===== config.mk =====
export PLATFORM = asap7
export DESIGN_NAME = score_tracker
export DESIGN_NICKNAME = d
export VERILOG_FILES = /design/src/rtl/score_tracker.sv
export SDC_FILE = /design/constraint.sdc
export NUM_CORES = 1
export LEC_CHECK = 0
export BUFFER_PORTS_ARGS = -buffer_cell BUFx2_ASAP7_75t_R
export CELL_PAD_IN_SITES_DETAIL_PLACEMENT = 0
export CELL_PAD_IN_SITES_GLOBAL_PLACEMENT = 2
export CORE_MARGIN = 0.75
export CORE_UTILIZATION = 36
export CORNER = TC
export CTS_BUF_LIST = BUFx16f_ASAP7_75t_R
export DETAILED_ROUTE_END_ITERATION = 10
export GPL_ROUTABILITY_DRIVEN = 0
export PLACE_DENSITY = 0.78
export SLEW_MARGIN = 40
export SYNTH_ARGS = -nofsm -noshare
export SYNTH_HDL_FRONTEND = slang
export SYNTH_SLANG_ARGS = --single-unit

===== constraint.sdc =====
# times in ps, capacitances in fF
create_clock -name clock -period 472 [get_ports clock]
set_clock_uncertainty 10 [all_clocks]
set_input_delay 47.2 -clock clock [delete_from_list [all_inputs] [get_ports clock]]
set_output_delay 47.2 -clock clock [all_outputs]
set_load 1 [all_outputs]

===== src/rtl/score_tracker.sv =====
// Player-answer scoring stage: debounces the enter key, queries number_mem for each
// guess and keeps correct/incorrect counts plus a sequentially divided percent score.
module score_tracker #(
  parameter int DEBOUNCE = 16
) (
  input  logic       clock,
  input  logic       reset,
  input  logic       enter_n,
  input  logic [9:0] sw,
  input  logic       round_clear,
  input  logic       check_ack,
  input  logic       exist,
  output logic       check_req,
  output logic [9:0] guess,
  output logic [6:0] correct_cnt,
  output logic [6:0] incorrect_cnt,
  output logic [6:0] percent,
  output logic       busy,
  output logic       score_valid
);

  typedef enum logic [2:0] {IDLE, REQ, WAIT, UPDATE, DIV, DONE} state_t;

  localparam logic [15:0] DB_FIRE = 16'(DEBOUNCE - 1);
  localparam logic [15:0] DB_HOLD = 16'(DEBOUNCE);

  state_t      state, state_nxt;
  logic        sync_p0, key_s;
  logic [15:0] db_cnt;
  logic        press;
  logic        hit;
  logic [13:0] dvd;
  logic [7:0]  dvs;
  logic [7:0]  rem;
  logic [3:0]  step;
  logic [6:0]  corr_nxt, inc_nxt;

  function automatic logic [6:0] sat_inc(input logic [6:0] v);
    return (v >= 7'd99) ? 7'd99 : v + 7'd1;
  endfunction

  // One restoring-division step: returns {remainder, dividend/quotient shift register}.
  function automatic logic [21:0] div_step(input logic [7:0] r, input logic [13:0] q,
                                           input logic [7:0] d);
    logic [8:0] trial;
    trial = {r, q[13]};
    if (trial >= {1'b0, d})
      return {8'(trial - {1'b0, d}), q[12:0], 1'b1};
    return {trial[7:0], q[12:0], 1'b0};
  endfunction

  // The counter parks at DEBOUNCE so a held key fires exactly once.
  assign press     = ~key_s && (db_cnt == DB_FIRE);
  assign check_req = (state == REQ);
  assign busy      = (state != IDLE);

  always_comb begin
    state_nxt = state;
    case (state)
      IDLE:    if (press) state_nxt = REQ;
      REQ:     state_nxt = WAIT;
      WAIT:    if (check_ack) state_nxt = UPDATE;
      UPDATE:  state_nxt = DIV;
      DIV:     if (step == 4'd13) state_nxt = DONE;
      DONE:    state_nxt = IDLE;
      default: state_nxt = IDLE;
    endcase
    if (round_clear) state_nxt = IDLE;
  end

  always_comb begin
    corr_nxt = hit ? sat_inc(correct_cnt) : correct_cnt;
    inc_nxt  = hit ? incorrect_cnt : sat_inc(incorrect_cnt);
  end

  always_ff @(posedge clock) begin
    if (reset) state <= IDLE;
    else       state <= state_nxt;
  end

  // Input synchroniser and debounce
  always_ff @(posedge clock) begin
    if (reset) begin
      sync_p0 <= 1'b1;
      key_s   <= 1'b1;
      db_cnt  <= '0;
    end else begin
      sync_p0 <= enter_n;
      key_s   <= sync_p0;
      if (key_s)                 db_cnt <= '0;
      else if (db_cnt != DB_HOLD) db_cnt <= db_cnt + 16'd1;
    end
  end

  // Score datapath
  always_ff @(posedge clock) begin
    if (reset) begin
      guess         <= '0;
      hit           <= 1'b0;
      correct_cnt   <= '0;
      incorrect_cnt <= '0;
      percent       <= '0;
      dvd           <= '0;
      dvs           <= '0;
      rem           <= '0;
      step          <= '0;
      score_valid   <= 1'b0;
    end else begin
      score_valid <= 1'b0;
      if (round_clear) begin
        correct_cnt   <= '0;
        incorrect_cnt <= '0;
        percent       <= '0;
      end else begin
        case (state)
          IDLE: if (press) guess <= sw;
          WAIT: if (check_ack) hit <= exist;
          UPDATE: begin
            correct_cnt   <= corr_nxt;
            incorrect_cnt <= inc_nxt;
            dvd           <= 14'(corr_nxt) * 14'd100;
            dvs           <= {1'b0, corr_nxt} + {1'b0, inc_nxt};
            rem           <= '0;
            step          <= '0;
          end
          DIV: begin
            {rem, dvd} <= div_step(rem, dvd, dvs);
            step       <= step + 4'd1;
          end
          DONE: begin
            percent     <= dvd[6:0];
            score_valid <= 1'b1;
          end
          default: ;
        endcase
      end
    end
  end

endmodule

# After elaboration in Yosys (flattened, before gate mapping)
# Cells that the tools add are included.
totals:
  ff_bits: 88
  latch_bits: 0
  ramBits: 0
  mem_bits_ro: 0
  elab_cells: 66
  memories: 0
classes:
  add_sub_neg: 6
  n_mul: 1
  n_div: 0
  magnitude_cmp: 3
  eq_ne: 11
  n_shift: 0
  muxes: 18
  bitwise_logic: 2
  n_reduce_logical: 11
ops:
  columns: ["operator", "count"]
  rows:
  - ["22-bit 2-to-1 mux", 2]
  - ["7-bit 2-to-1 mux", 4]
  - ["14-bit case mux with 2 select lines", 1]
  - ["16-bit by 1-bit adder with 16-bit output (second input constant)", 1]
  - ["16-bit by 4-bit == test with 1-bit output (second input constant)", 1]
  - ["16-bit by 5-bit != test with 1-bit output (second input constant)", 1]
  - ["8-bit case mux with 2 select lines", 1]
  - ["3-bit case mux with 5 select lines", 1]
  - ["7-bit by 1-bit adder with 7-bit output (second input constant)", 2]
  - ["7-bit >= comparator (second input constant)", 2]
  - ["7-bit by 5-bit multiplier with 12-bit output (second input constant)", 1]
  - ["9-bit by 8-bit >= comparator with 1-bit output", 1]
  - ["3-bit 2-to-1 mux", 3]
  - ["3-bit AND reduction", 3]
  - ["7-bit by 7-bit adder with 8-bit output", 1]
  - ["4-bit case mux with 2 select lines", 1]
  - ["8-bit subtractor", 1]
  - ["3-bit by 2-bit == test with 1-bit output (second input constant)", 2]
  - ["3-bit == test (second input constant)", 2]
  - ["2-bit != test (second input constant)", 3]
  - ["1-bit 2-to-1 mux", 5]
  - ["4-bit by 1-bit adder with 4-bit output (second input constant)", 1]
  - ["4-bit == test (second input constant)", 1]
  - ["2-bit AND reduction", 2]
  - ["other kinds (7)", 9]

# Longest topological paths before layout
# Gate-level depths: netlist of the first run.
depth:
  ltp_word: 7
  mapped_depth: 18
  depth_no_buf: 18

# Worst setup path after synthesis of the first run
# OpenSTA, ideal clock, no wires.
synth_path:
  path_type: "flip-flop to flip-flop"
  start: "register correct_cnt[6]"
  end: "register dvs[6]"
  arrival_ps: 488.4
  setup_slack_ps: -46.5
  stages_incl_launch_ff: 19
  path_cell_list: "DFFHQNx1 > BUFx3 > OR3x1 > AO21x2 > BUFx6f > AND2x2 > OR2x2 > FAx1 > INVx1 > FAx1 > INVx1 > FAx1 > INVx1 > FAx1 > FAx1 > INVx1 > FAx1 > INVx1 > OA211x2"
synth_via:
  elab_chain_len: 4
synth_lines:
  columns: ["element", "line", "text"]
  rows:
  - ["start: declaration", "15", "output logic [6:0] correct_cnt,"]
  - ["start signal: assignment", "119", "correct_cnt <= corr_nxt;"]
  - ["7-bit by 1-bit adder with 7-bit output / 7-bit >= comparator (equally long branches)", "39", "return (v >= 7'd99) ? 7'd99 : v + 7'd1;"]
  - ["7-bit 2-to-1 mux", "39", null]
  - ["7-bit 2-to-1 mux (*)", "72", "corr_nxt = hit ? sat_inc(correct_cnt) : correct_cnt;"]
  - ["7-bit by 7-bit adder with 8-bit output (*)", "122", "dvs <= {1'b0, corr_nxt} + {1'b0, inc_nxt};"]
  - ["end signal: assignment", "122", null]
  - ["end: declaration", "33", "logic [7:0] dvs;"]
# Every way passes the cells marked *; elsewhere a longest branch is shown, timed or not.
# A chain may end at the register's enable or synchronous reset.

# Worst setup path in the final report of the first run
layout_path:
  start: "register incorrect_cnt[0]"
  end: "register dvs[6]"
layout_via:
  elab_chain_len: 4
layout_lines:
  columns: ["element", "line", "text"]
  rows:
  - ["start: declaration", "16", "output logic [6:0] incorrect_cnt,"]
  - ["start signal: assignment", "120", "incorrect_cnt <= inc_nxt;"]
  - ["7-bit by 1-bit adder with 7-bit output / 7-bit >= comparator (equally long branches)", "39", null]
  - ["7-bit 2-to-1 mux", "39", null]
  - ["7-bit 2-to-1 mux (*)", "73", "inc_nxt = hit ? incorrect_cnt : sat_inc(incorrect_cnt);"]
  - ["7-bit by 7-bit adder with 8-bit output (*)", "122", null]
# Marks and branches as above.

==> results of run 1 <==
[layout make-up]
| type | instances | area (µm²) | share of cell area |
|---|---|---|---|
| Multi-Input combinational cell | 385 | 42.8 | 0.487 |
| Sequential cell | 88 | 25.7 | 0.292 |
| Timing Repair Buffer | 106 | 8.88 | 0.101 |
| Inverter | 80 | 3.65 | 0.0415 |
| Clock buffer | 10 | 3.21 | 0.0365 |
| Tap cell | 106 | 3.09 | 0.0352 |
| Clock inverter | 6 | 0.598 | 0.00680 |
[metrics by stage]
stage	utilization	hold WS [ps]	setup WS (ps)	area, µm²
floorplan	-	35.7	-40.6	74.8
global placement	0.406	37.7	-5.78	83.4
detailed placement	0.406	36.3	-10.3	83.4
CTS	0.426	11.3	-5.64	87.6
global route	0.428	12.5	-33.7	87.9
finish	0.428	13.5	-6.21	87.9
[worst max path at each step]
stage / from / cells after the start / to / slack [ps]
finish: incorrect_cnt[0] / 18 / dvs[6] / -6
global route: incorrect_cnt[0] / 18 / dvs[6] / -34
CTS: incorrect_cnt[0] / 18 / dvs[6] / -6
detailed placement: incorrect_cnt[0] / 18 / dvs[6] / -10
global placement: hit / 16 / dvs[6] / -6
floorplan: correct_cnt[6] / 18 / dvs[6] / -41
[where the power goes]
group	internal, µW	total (µW)	switching [µW]
Sequential	223	223	0.188
Clock	153	256	103
Combinational	2.53	7.34	4.73
Total	378	486	108
[sequential cells by signal (all words and copies together) (netlist names)]
signal         cells
dvs                8
key_s              1
sync_p0            1
state              3
step               4
score_valid        1
hit                1
db_cnt            16
rem                8
incorrect_cnt      7
correct_cnt        7
dvd               14
guess             10
percent            7
[layer usage]
layer | wire length [µm] | vias to the layer above
M1 | - | 2139
M2 | 598 | 2953
M3 | 739 | 216
M4 | 86 | 32
M5 | 35 | 0
M6 | 0 | 0
M7 | 0 | -
[cells in the mapped netlist (2+ instances only)]
cell type and number:
AOI21x1 10, AND2x4 3, AND2x2 13, OR4x1 8
OR2x2 20, XOR2x2 4, OA211x2 55, AO32x1 2
BUFx3 5, OR3x1 30, OA21x2 9, INVx3 3
AND5x1 2, INVx1 75, OAI21x1 15, AND3x1 28
NOR2x1 14, OAI22x1 6, AND4x1 7, AO22x1 2
AOI211x1 8, NAND2x1 58, AO21x1 26, NAND2x2 3
DFFHQNx1 88, XNOR2x2 23, MAJx2 10, BUFx2 29
AO221x1 2, XNOR2x1 5, FAx1 10, AO33x2 5
[kinds of logic after synthesis]
logic type,synth area share
compound gates,0.224
simple gates,0.234
flops,0.343
fa+ha+maj,0.0449
buf+inv,0.0848
xor+xnor,0.0696
[critical path: stages (launching register included)]
cell	delay [ps]
DFFHQNx1	54
OR2x2	25
AND4x1	33
NOR2x1	19
OR3x1	35
OAI21x1	11
OR2x2	24
FAx1	16
INVx1	17
FAx1	19
INVx1	18
FAx1	19
INVx1	17
FAx1	24
FAx1	27
INVx1	18
FAx1	42
INVx1	12
OA211x2	26
[repair_timing]
action	in CTS	in global routing
gates resized for setup	3	1
pin swaps	3	13
setup buffers	3	3
endpoints found under the setup margin	3	6
==> results by group, run 1 <==
Run status
  – Status: complete, but fails checks
  – Failing checks: setup timing

Synth
  – Ys flop type: DFFHQNx1
  – Synthesized area per cell: 0.127 µm²
  – Yosys reg bits: 88
  – Yosys warnings: 1
  – Ys async rst share: 0
  – Post-Syn Nets: 614
  – Largest cells by area after synthesis: DFFHQNx1 34%, OA211x2 8.6%, NAND2x1 6.8%
  – Sequential area share after synthesis: 0.343
  – Syn Inst Count: 588
  – Top-area cell type share of the netlist area: 0.343
  – Cell taking the most area after synthesis: DFFHQNx1
  – Mapped cell area: 74.8 µm²
  – Synth unique cells: 42

Clocking
  – H-tree level count: 3
  – Num CTS Buffers: 9
  – Clock Sinks: 88
  – Hold_buf cts: 0
  – CTS tree: built
  – Root Driver: BUFx16f
  – Worst-path clk slew: 13 ps
  – Skew-Pair Late Insertion Delay: 49 ps
  – CTS Buffer Depth: 2

Die
  – Die Wd: 15.9 µm
  – Total Die Area: 253 µm²
  – Height of the die: 15.9 µm
  – Top Ports: 50
  – Core ar.: 206 µm²
  – Row Count: 53
  – Initial core utilization: 0.364

GRT
  – GRT busiest layer: M2
  – First-pass GRT wire length: 2.36 mm
  – Vias in the first global route: 5077
  – Largest net degree at the start of global routing: 26
  – Grt M2 use: 0.163
  – Total GRT Usage: 0.0723
  – Total global routing overflow: 0
  – Global-route M4 utilization: 0.0167
  – Grt M3 use: 0.151

Pwr
  – Pwr Density: 5530 nW/µm²
  – Leak Pwr: 0.100 µW
  – Tot Pwr: 486 µW
  – Peak VDD IR: 2.62 mV

Timing
  – Min Tclk post-route: 478 ps
  – Final Cycle Share: 1.01
  – Fmax: 2.09 GHz
  – RSZ-0062 raised after global routing: true
  – Final hold violations: 0
  – Setup TNS: -6.97 ps
  – Slew Limit Fails: 0
  – Setup violators final: 2
  – Slew HR: 0.473
  – Worst-Margin Slew: 169 ps
  – Final worst slack: -6.21 ps

Placed design
  – Placed insts: 759
  – Port Buf Inserts: 49
  – HPWL Detailed: 1.10 mm

Layout
  – Most common cell after layout, fill and taps aside: DFFHQNx1
  – Most frequent cells in the layout: 88 x DFFHQNx1, 75 x INVx1, 58 x NAND2x1
  – Final std cells w/o fill: 781
  – Filler cells: 1036
  – Share of cells above drive strength 1: 0.407
  – Area growth syn-to-layout: 17.6%
  – # diodes: 0
  – Layout Nets: 696

Worst hold path
  – Hold Path Sink: sync_p0
  – HP Class: in2reg
  – Worst hold path startpoint: enter_n
  – Hold path depth: 2

Route
  – Via density: 6.84
  – Via count: 5340
  – Detailed Route Iter0 Violations: 93
  – Drt total wl: 1.46 mm
  – First-pass DRT Iterations: 4
  – # DRC: 0
  – Final ANT Viol Nets: 0
  – Avg WL per Cell: 1.87 µm

Worst setup path
  – Worst EP required: 500 ps
  – Critical R2R Capture: dvs[6]
  – Flop2flop setup slack: -6 ps
  – R2R depth: 18
  – Crit Path Class: reg2reg
  – CP arrival: 506 ps
  – Crit start category: flop
  – Critical path fanouts, max: 3
  – CP endpoint kind: flop
  – Reg2reg start: incorrect_cnt[0]

Run
  – Max cap viols: 0
Note: power is estimated with default switching activity, not from simulation.
==> run 2: changes to the inputs <==
REMOVE_ABC_BUFFERS = 1   (was default)
==> results by group, run 2 (synthesized netlist as in run 1, its figures left out) <==
Clocking
  – CTS tree: built
  – Root Driver: BUFx16f
  – Worst-path clk slew: 13 ps (about the same)
  – Hold_buf cts: 0 (unchanged)
  – Num CTS Buffers: 9 (unchanged)
  – Skew-Pair Late Insertion Delay: 49 ps (about the same)
  – H-tree level count: 3 (unchanged)
  – Clock Sinks: 88 (unchanged)
  – CTS Buffer Depth: 2 (unchanged)

Die
  – Top Ports: 50 (unchanged)
  – Die Wd: 15.9 µm (unchanged)
  – Total Die Area: 253 µm² (unchanged)
  – Initial core utilization: 0.364 (unchanged)
  – Core ar.: 206 µm² (unchanged)
  – Height of the die: 15.9 µm (unchanged)
  – Row Count: 53 (unchanged)

Placed design
  – Post-place setup slack: -16.2 ps (-5.92 ps)
  – HPWL Detailed: 1.09 mm (-1.2%)
  – Placed cell areas: 83.5 µm² (+0.21%)
  – Placed insts: 761 (+0.26%)
  – Port Buf Inserts: 49 (unchanged)

Pwr
  – Pwr Density: 5350 nW/µm² (-3.3%)
  – Tot Pwr: 475 µW (-2.3%)
  – Peak VDD IR: 1.90 mV (-27%)
  – Leak Pwr: 0.102 µW (+1.2%)

Worst setup path
  – Crit start category: flop
  – Crit path cell chain: BUFx3 -> BUFx6f -> XNOR2x2 -> AND2x4 -> OR2x2 -> FAx1 -> INVx1 -> FAx1 -> INVx1 -> FAx1 -> INVx1 -> FAx1 -> FAx1 -> INVx1 -> FAx1 -> INVx1 -> OA211x2
  – Critical path fanouts, max: 3 (unchanged)
  – Worst EP required: 497 ps (-3 ps)
  – Crit Path Class: reg2reg
  – Max stage delay cell, worst path: DFFHQNx1
  – Worst path max stage delay: 61 ps (+7 ps)
  – CP arrival: 500 ps (-6 ps)
  – CP endpoint kind: flop
  – Critical Path Most Common Cell: FAx1

Layout
  – Largest register by flop count: db_cnt
  – Most frequent cells in the layout: 88 x DFFHQNx1, 75 x INVx1, 58 x NAND2x1
  – Most common cell after layout, fill and taps aside: DFFHQNx1
  – Fin area: 88.8 µm² (+1.0%)
  – Area growth syn-to-layout: 18.8%
  – Number of flip-flops under the largest register name: 16 (unchanged)
  – Layout Nets: 702 (+0.86%)
  – # diodes: 0 (unchanged)
  – Regs by FF count: db_cnt x16, dvd x14, guess x10
  – Share of cells above drive strength 1: 0.414 (+0.00669)
  – Final std cells w/o fill: 787 (+0.77%)

Worst hold path
  – HP Class: in2reg

Timing
  – Final worst slack: -3.33 ps (+2.88 ps)
  – Setup violators final: 1 (-1)
  – Final Cycle Share: 1.01 (-0.00610)
  – Final hold violations: 0 (unchanged)
  – Worst-Margin Slew: 162 ps (-6.75 ps)
  – Slew HR: 0.494 (+0.0211)
  – Slew Limit Fails: 0 (unchanged)
  – Min Tclk post-route: 475 ps (-2.88 ps)
  – Fmax: 2.10 GHz (+0.61%)
  – RSZ-0062 raised after global routing: true

Route
  – Via density: 6.78 (-0.89%)
  – Via count: 5333 (-0.13%)
  – M4 wire len: 102 µm (+19%)
  – First-pass DRT Iterations: 4 (unchanged)
  – M2 WL: 610 µm (+2.0%)
  – M3 WL: 702 µm (-5.0%)
  – Detailed Route Iter0 Violations: 132 (+42%)
  – Avg WL per Cell: 1.83 µm (-1.9%)
  – Final ANT Viol Nets: 0 (unchanged)
  – # DRC: 0 (unchanged)
  – Drt total wl: 1.44 mm (-1.1%)

Run status
  – Status: complete, but fails checks
  – Failing checks: setup timing

Run
  – Max cap viols: 0 (unchanged)

GRT
  – Largest net degree at the start of global routing: 26 (unchanged)
  – First-pass GRT wire length: 2.34 mm (-0.72%)
  – Total GRT Usage: 0.0718 (-0.000437)
  – Vias in the first global route: 4943 (-2.6%)
  – Total global routing overflow: 0 (unchanged)
## run 2: cell types whose count changed in the layout (fill, tap and decap cells not counted), sizes merged
cell	previous run	this run
BUF	116	121
CKINVDC	0	2
INV	86	85
## run 2: final timing paths
check / start / end / slack, ps / cells after the start
hold reg to reg: sync_p0 / key_s / 34 / 1
setup / recovery: hit / dvs[6] / -3 / 17
hold / removal: enter_n / sync_p0 / 13 / 2
setup reg to reg: hit / dvs[6] / -3 / 17
## run 2: metal layers
layer / part of all wire / global-route usage
M7: 0 / 0
M6: 0 / 0
M5: 0.017 / 0.0192
M4: 0.071 / 0.0156
M3: 0.49 / 0.148
M2: 0.42 / 0.165
## run 2: cell type report
class,instances,area (µm²)
tap,106,3.09
timing repair buffer,112,9.43
multi-input combinational,385,42.9
sequential,88,25.7
inverter,80,3.65
clock buffer,9,2.89
clock inverter,7,1.17
fill,1021,117
## run 2: critical path, delay by kind of cell (launching register included)
| family | cells | cell delay (ps) |
|---|---|---|
| xor gates and xnor gates | 1 | 36 |
| DFF | 1 | 61 |
| AOI/OAI and AO/OA | 1 | 26 |
| buffers and inverters | 7 | 123 |
| adders and majority gates | 6 | 161 |
| and+or+nand+nor | 2 | 44 |
## run 2: per-stage QoR
stage | hold slack (ps) | utilization | setup TNS, ps
after CTS | 11.3 | 0.430 | -7.75
after detailed placement | 36.3 | 0.406 | -52.3
final | 13.2 | 0.432 | -3.33
after floorplan | 31.9 | - | -364
after global routing | 11.4 | 0.432 | -64.1
after global placement | 37.2 | 0.406 | -33.2
## run 2: repair_timing
item                       4_1_cts  5_1_grt
resized for setup                6        2
gates cloned                     0        0
pin swaps                        5        5
setup endpoints to repair        5        7
setup buffers                    6        4
## run 2: power by group
part	switching (µW)	internal, µW	leakage (µW)
sequential	0.196	223	0.0192
combinational	4.52	2.52	0.0769
clock	104	141	0.00555
total	109	366	0.102
==> run 3: changes to the inputs <==
SETUP_SLACK_MARGIN = 20.0   (was default)
==> results by group, run 3 (synthesized netlist as in run 1, its figures left out) <==
Worst hold path
  – HP Class: in2reg

Layout
  – # diodes: 0 (unchanged)
  – Most frequent cells in the layout: 88 x DFFHQNx1, 75 x INVx1, 58 x NAND2x1, 58 x BUFx3, 55 x OA211x2
  – Number of flip-flops under the largest register name: 16 (unchanged)
  – Post-layout util: 0.435 (+0.00298)
  – Share of cells above drive strength 1: 0.419 (+0.00488)
  – Largest register by flop count: db_cnt
  – Regs by FF count: db_cnt x16, dvd x14, guess x10
  – Most common cell after layout, fill and taps aside: DFFHQNx1
  – Area growth syn-to-layout: 19.6%
  – Layout Nets: 706 (+0.57%)
  – Filler cells: 1027 (+0.59%)

Worst setup path
  – Worst EP required: 498 ps (about the same)
  – Critical path fanouts, max: 3 (unchanged)
  – CP endpoint kind: flop
  – CP arrival: 500 ps (about the same)
  – Flop2flop setup slack: -2 ps (about the same)
  – Crit Path Class: reg2reg
  – Crit start category: flop

Timing
  – Final Cycle Share: 1.00 (-0.00295)
  – Fmax: 2.11 GHz (+0.29%)
  – Final worst slack: -1.94 ps (+1.39 ps)
  – Worst-Margin Slew: 161 ps (-0.639 ps)
  – Setup violators final: 1 (unchanged)
  – Slew HR: 0.496 (+0.00200)
  – Worst hold slack: 12.9 ps (-0.239 ps)
  – Slew Limit Fails: 0 (unchanged)
  – Final hold violations: 0 (unchanged)
  – Min Tclk post-route: 474 ps (-1.39 ps)
  – RSZ-0062 raised after global routing: true

GRT
  – Vias in the first global route: 4947 (+0.081%)
  – Total global routing overflow: 0 (unchanged)
  – First-pass GRT wire length: 2.34 mm (unchanged)
  – Total GRT Usage: 0.0719 (about the same)
  – Largest net degree at the start of global routing: 26 (unchanged)

Clocking
  – CTS tree: built
  – Skew-Pair Late Insertion Delay: 49 ps (about the same)
  – Worst-path clk slew: 13 ps (about the same)
  – Num CTS Buffers: 9 (unchanged)
  – CTS Buffer Depth: 2 (unchanged)
  – Hold_buf cts: 0 (unchanged)
  – Root Driver: BUFx16f
  – H-tree level count: 3 (unchanged)
  – Clock Sinks: 88 (unchanged)

Placed design
  – Port Buf Inserts: 49 (unchanged)
  – Post-place setup slack: -16.2 ps (unchanged)
  – HPWL Detailed: 1.09 mm (unchanged)

Die
  – Height of the die: 15.9 µm (unchanged)
  – Total Die Area: 253 µm² (unchanged)
  – Die Wd: 15.9 µm (unchanged)
  – Top Ports: 50 (unchanged)
  – Initial core utilization: 0.364 (unchanged)
  – Core ar.: 206 µm² (unchanged)
  – Row Count: 53 (unchanged)

Pwr
  – Pwr Density: 5320 nW/µm² (-0.66%)
  – Peak VDD IR: 1.90 mV (+0.17%)
  – Leak Pwr: 0.103 µW (+1.6%)

Route
  – Detailed Route Iter0 Violations: 121 (-8.3%)
  – Avg WL per Cell: 1.83 µm (-0.30%)
  – Final ANT Viol Nets: 0 (unchanged)
  – Via count: 5340 (+0.13%)
  – # DRC: 0 (unchanged)
  – Via density: 6.75 (-0.38%)
  – First-pass DRT Iterations: 4 (unchanged)
  – Drt total wl: 1.45 mm (+0.21%)

Run status
  – Status: complete, but fails checks
  – Failing checks: setup timing

Run
  – Max cap viols: 0 (unchanged)
[run 3: changes by cell type in the layout (fill, tap and decap cells not counted), sizes merged]
cell / before / now
BUF: 121 / 125
[run 3: what timing repair did]
action / in CTS / in global routing
gates resized for setup: 6 / 7
setup endpoints to repair: 8 / 13
cloned: 0 / 0
setup buffers: 7 / 7
pin swaps: 9 / 11
[run 3: per-stage QoR]
step | power (µW) | std cells | instance area (µm²) | TNS, ps
2_1_floorplan | 232 | 553 | 72.1 | -364
3_3_place_gp | 236 | 761 | 83.5 | -33.2
3_5_place_dp | 236 | 761 | 83.5 | -52.3
4_1_cts | 480 | 784 | 88.5 | -8.22
5_1_grt | 486 | 791 | 89.4 | -62.6
6_report | 475 | 791 | 89.4 | -1.94
[run 3: final cells by class]
| cell class | count | area, µm² | area share |
|---|---|---|---|
| Sequential cell | 88 | 25.7 | 0.287 |
| Timing Repair Buffer | 116 | 9.93 | 0.111 |
| Multi-Input combinational cell | 385 | 43.0 | 0.481 |
| Clock inverter | 7 | 1.17 | 0.0130 |
| Clock buffer | 9 | 2.89 | 0.0323 |
| Tap cell | 106 | 3.09 | 0.0346 |
| Inverter | 80 | 3.65 | 0.0408 |
[run 3: final timing paths]
kind | cells after the start | endpoint | start
max | 17 | dvs[6] | hit
max reg2reg | 17 | dvs[6] | hit
min | 2 | sync_p0 | enter_n
min reg2reg | 1 | key_s | sync_p0
[run 3: routing by layer]
metal	vias to the layer above	routed length, µm	track usage
M3	227	710	0.149
M2	2915	614	0.165
M5	3	25	0.0192
M6	2	0	0
M1	2163	-	-
M7	-	0	0
M4	30	93	0.0156
[run 3: power by group]
group	switching (µW)	internal, µW	total [µW]	leakage [µW]
combinational	4.54	2.54	7.16	0.0785
clock	104	141	245	0.00555
sequential	0.192	223	223	0.0192
[run 3: worst max-delay path, cell delays in order (launching register included)]
cell and delay (ps):
DFFHQNx1 61, BUFx3 25, BUFx6f 16, XNOR2x2 36, AND2x4 20, OR2x2 24
FAx1 20, INVx1 17, FAx1 22, INVx1 17, FAx1 22, INVx1 17
FAx1 29, FAx1 25, INVx1 18, FAx1 41, INVx1 12, OA211x2 26
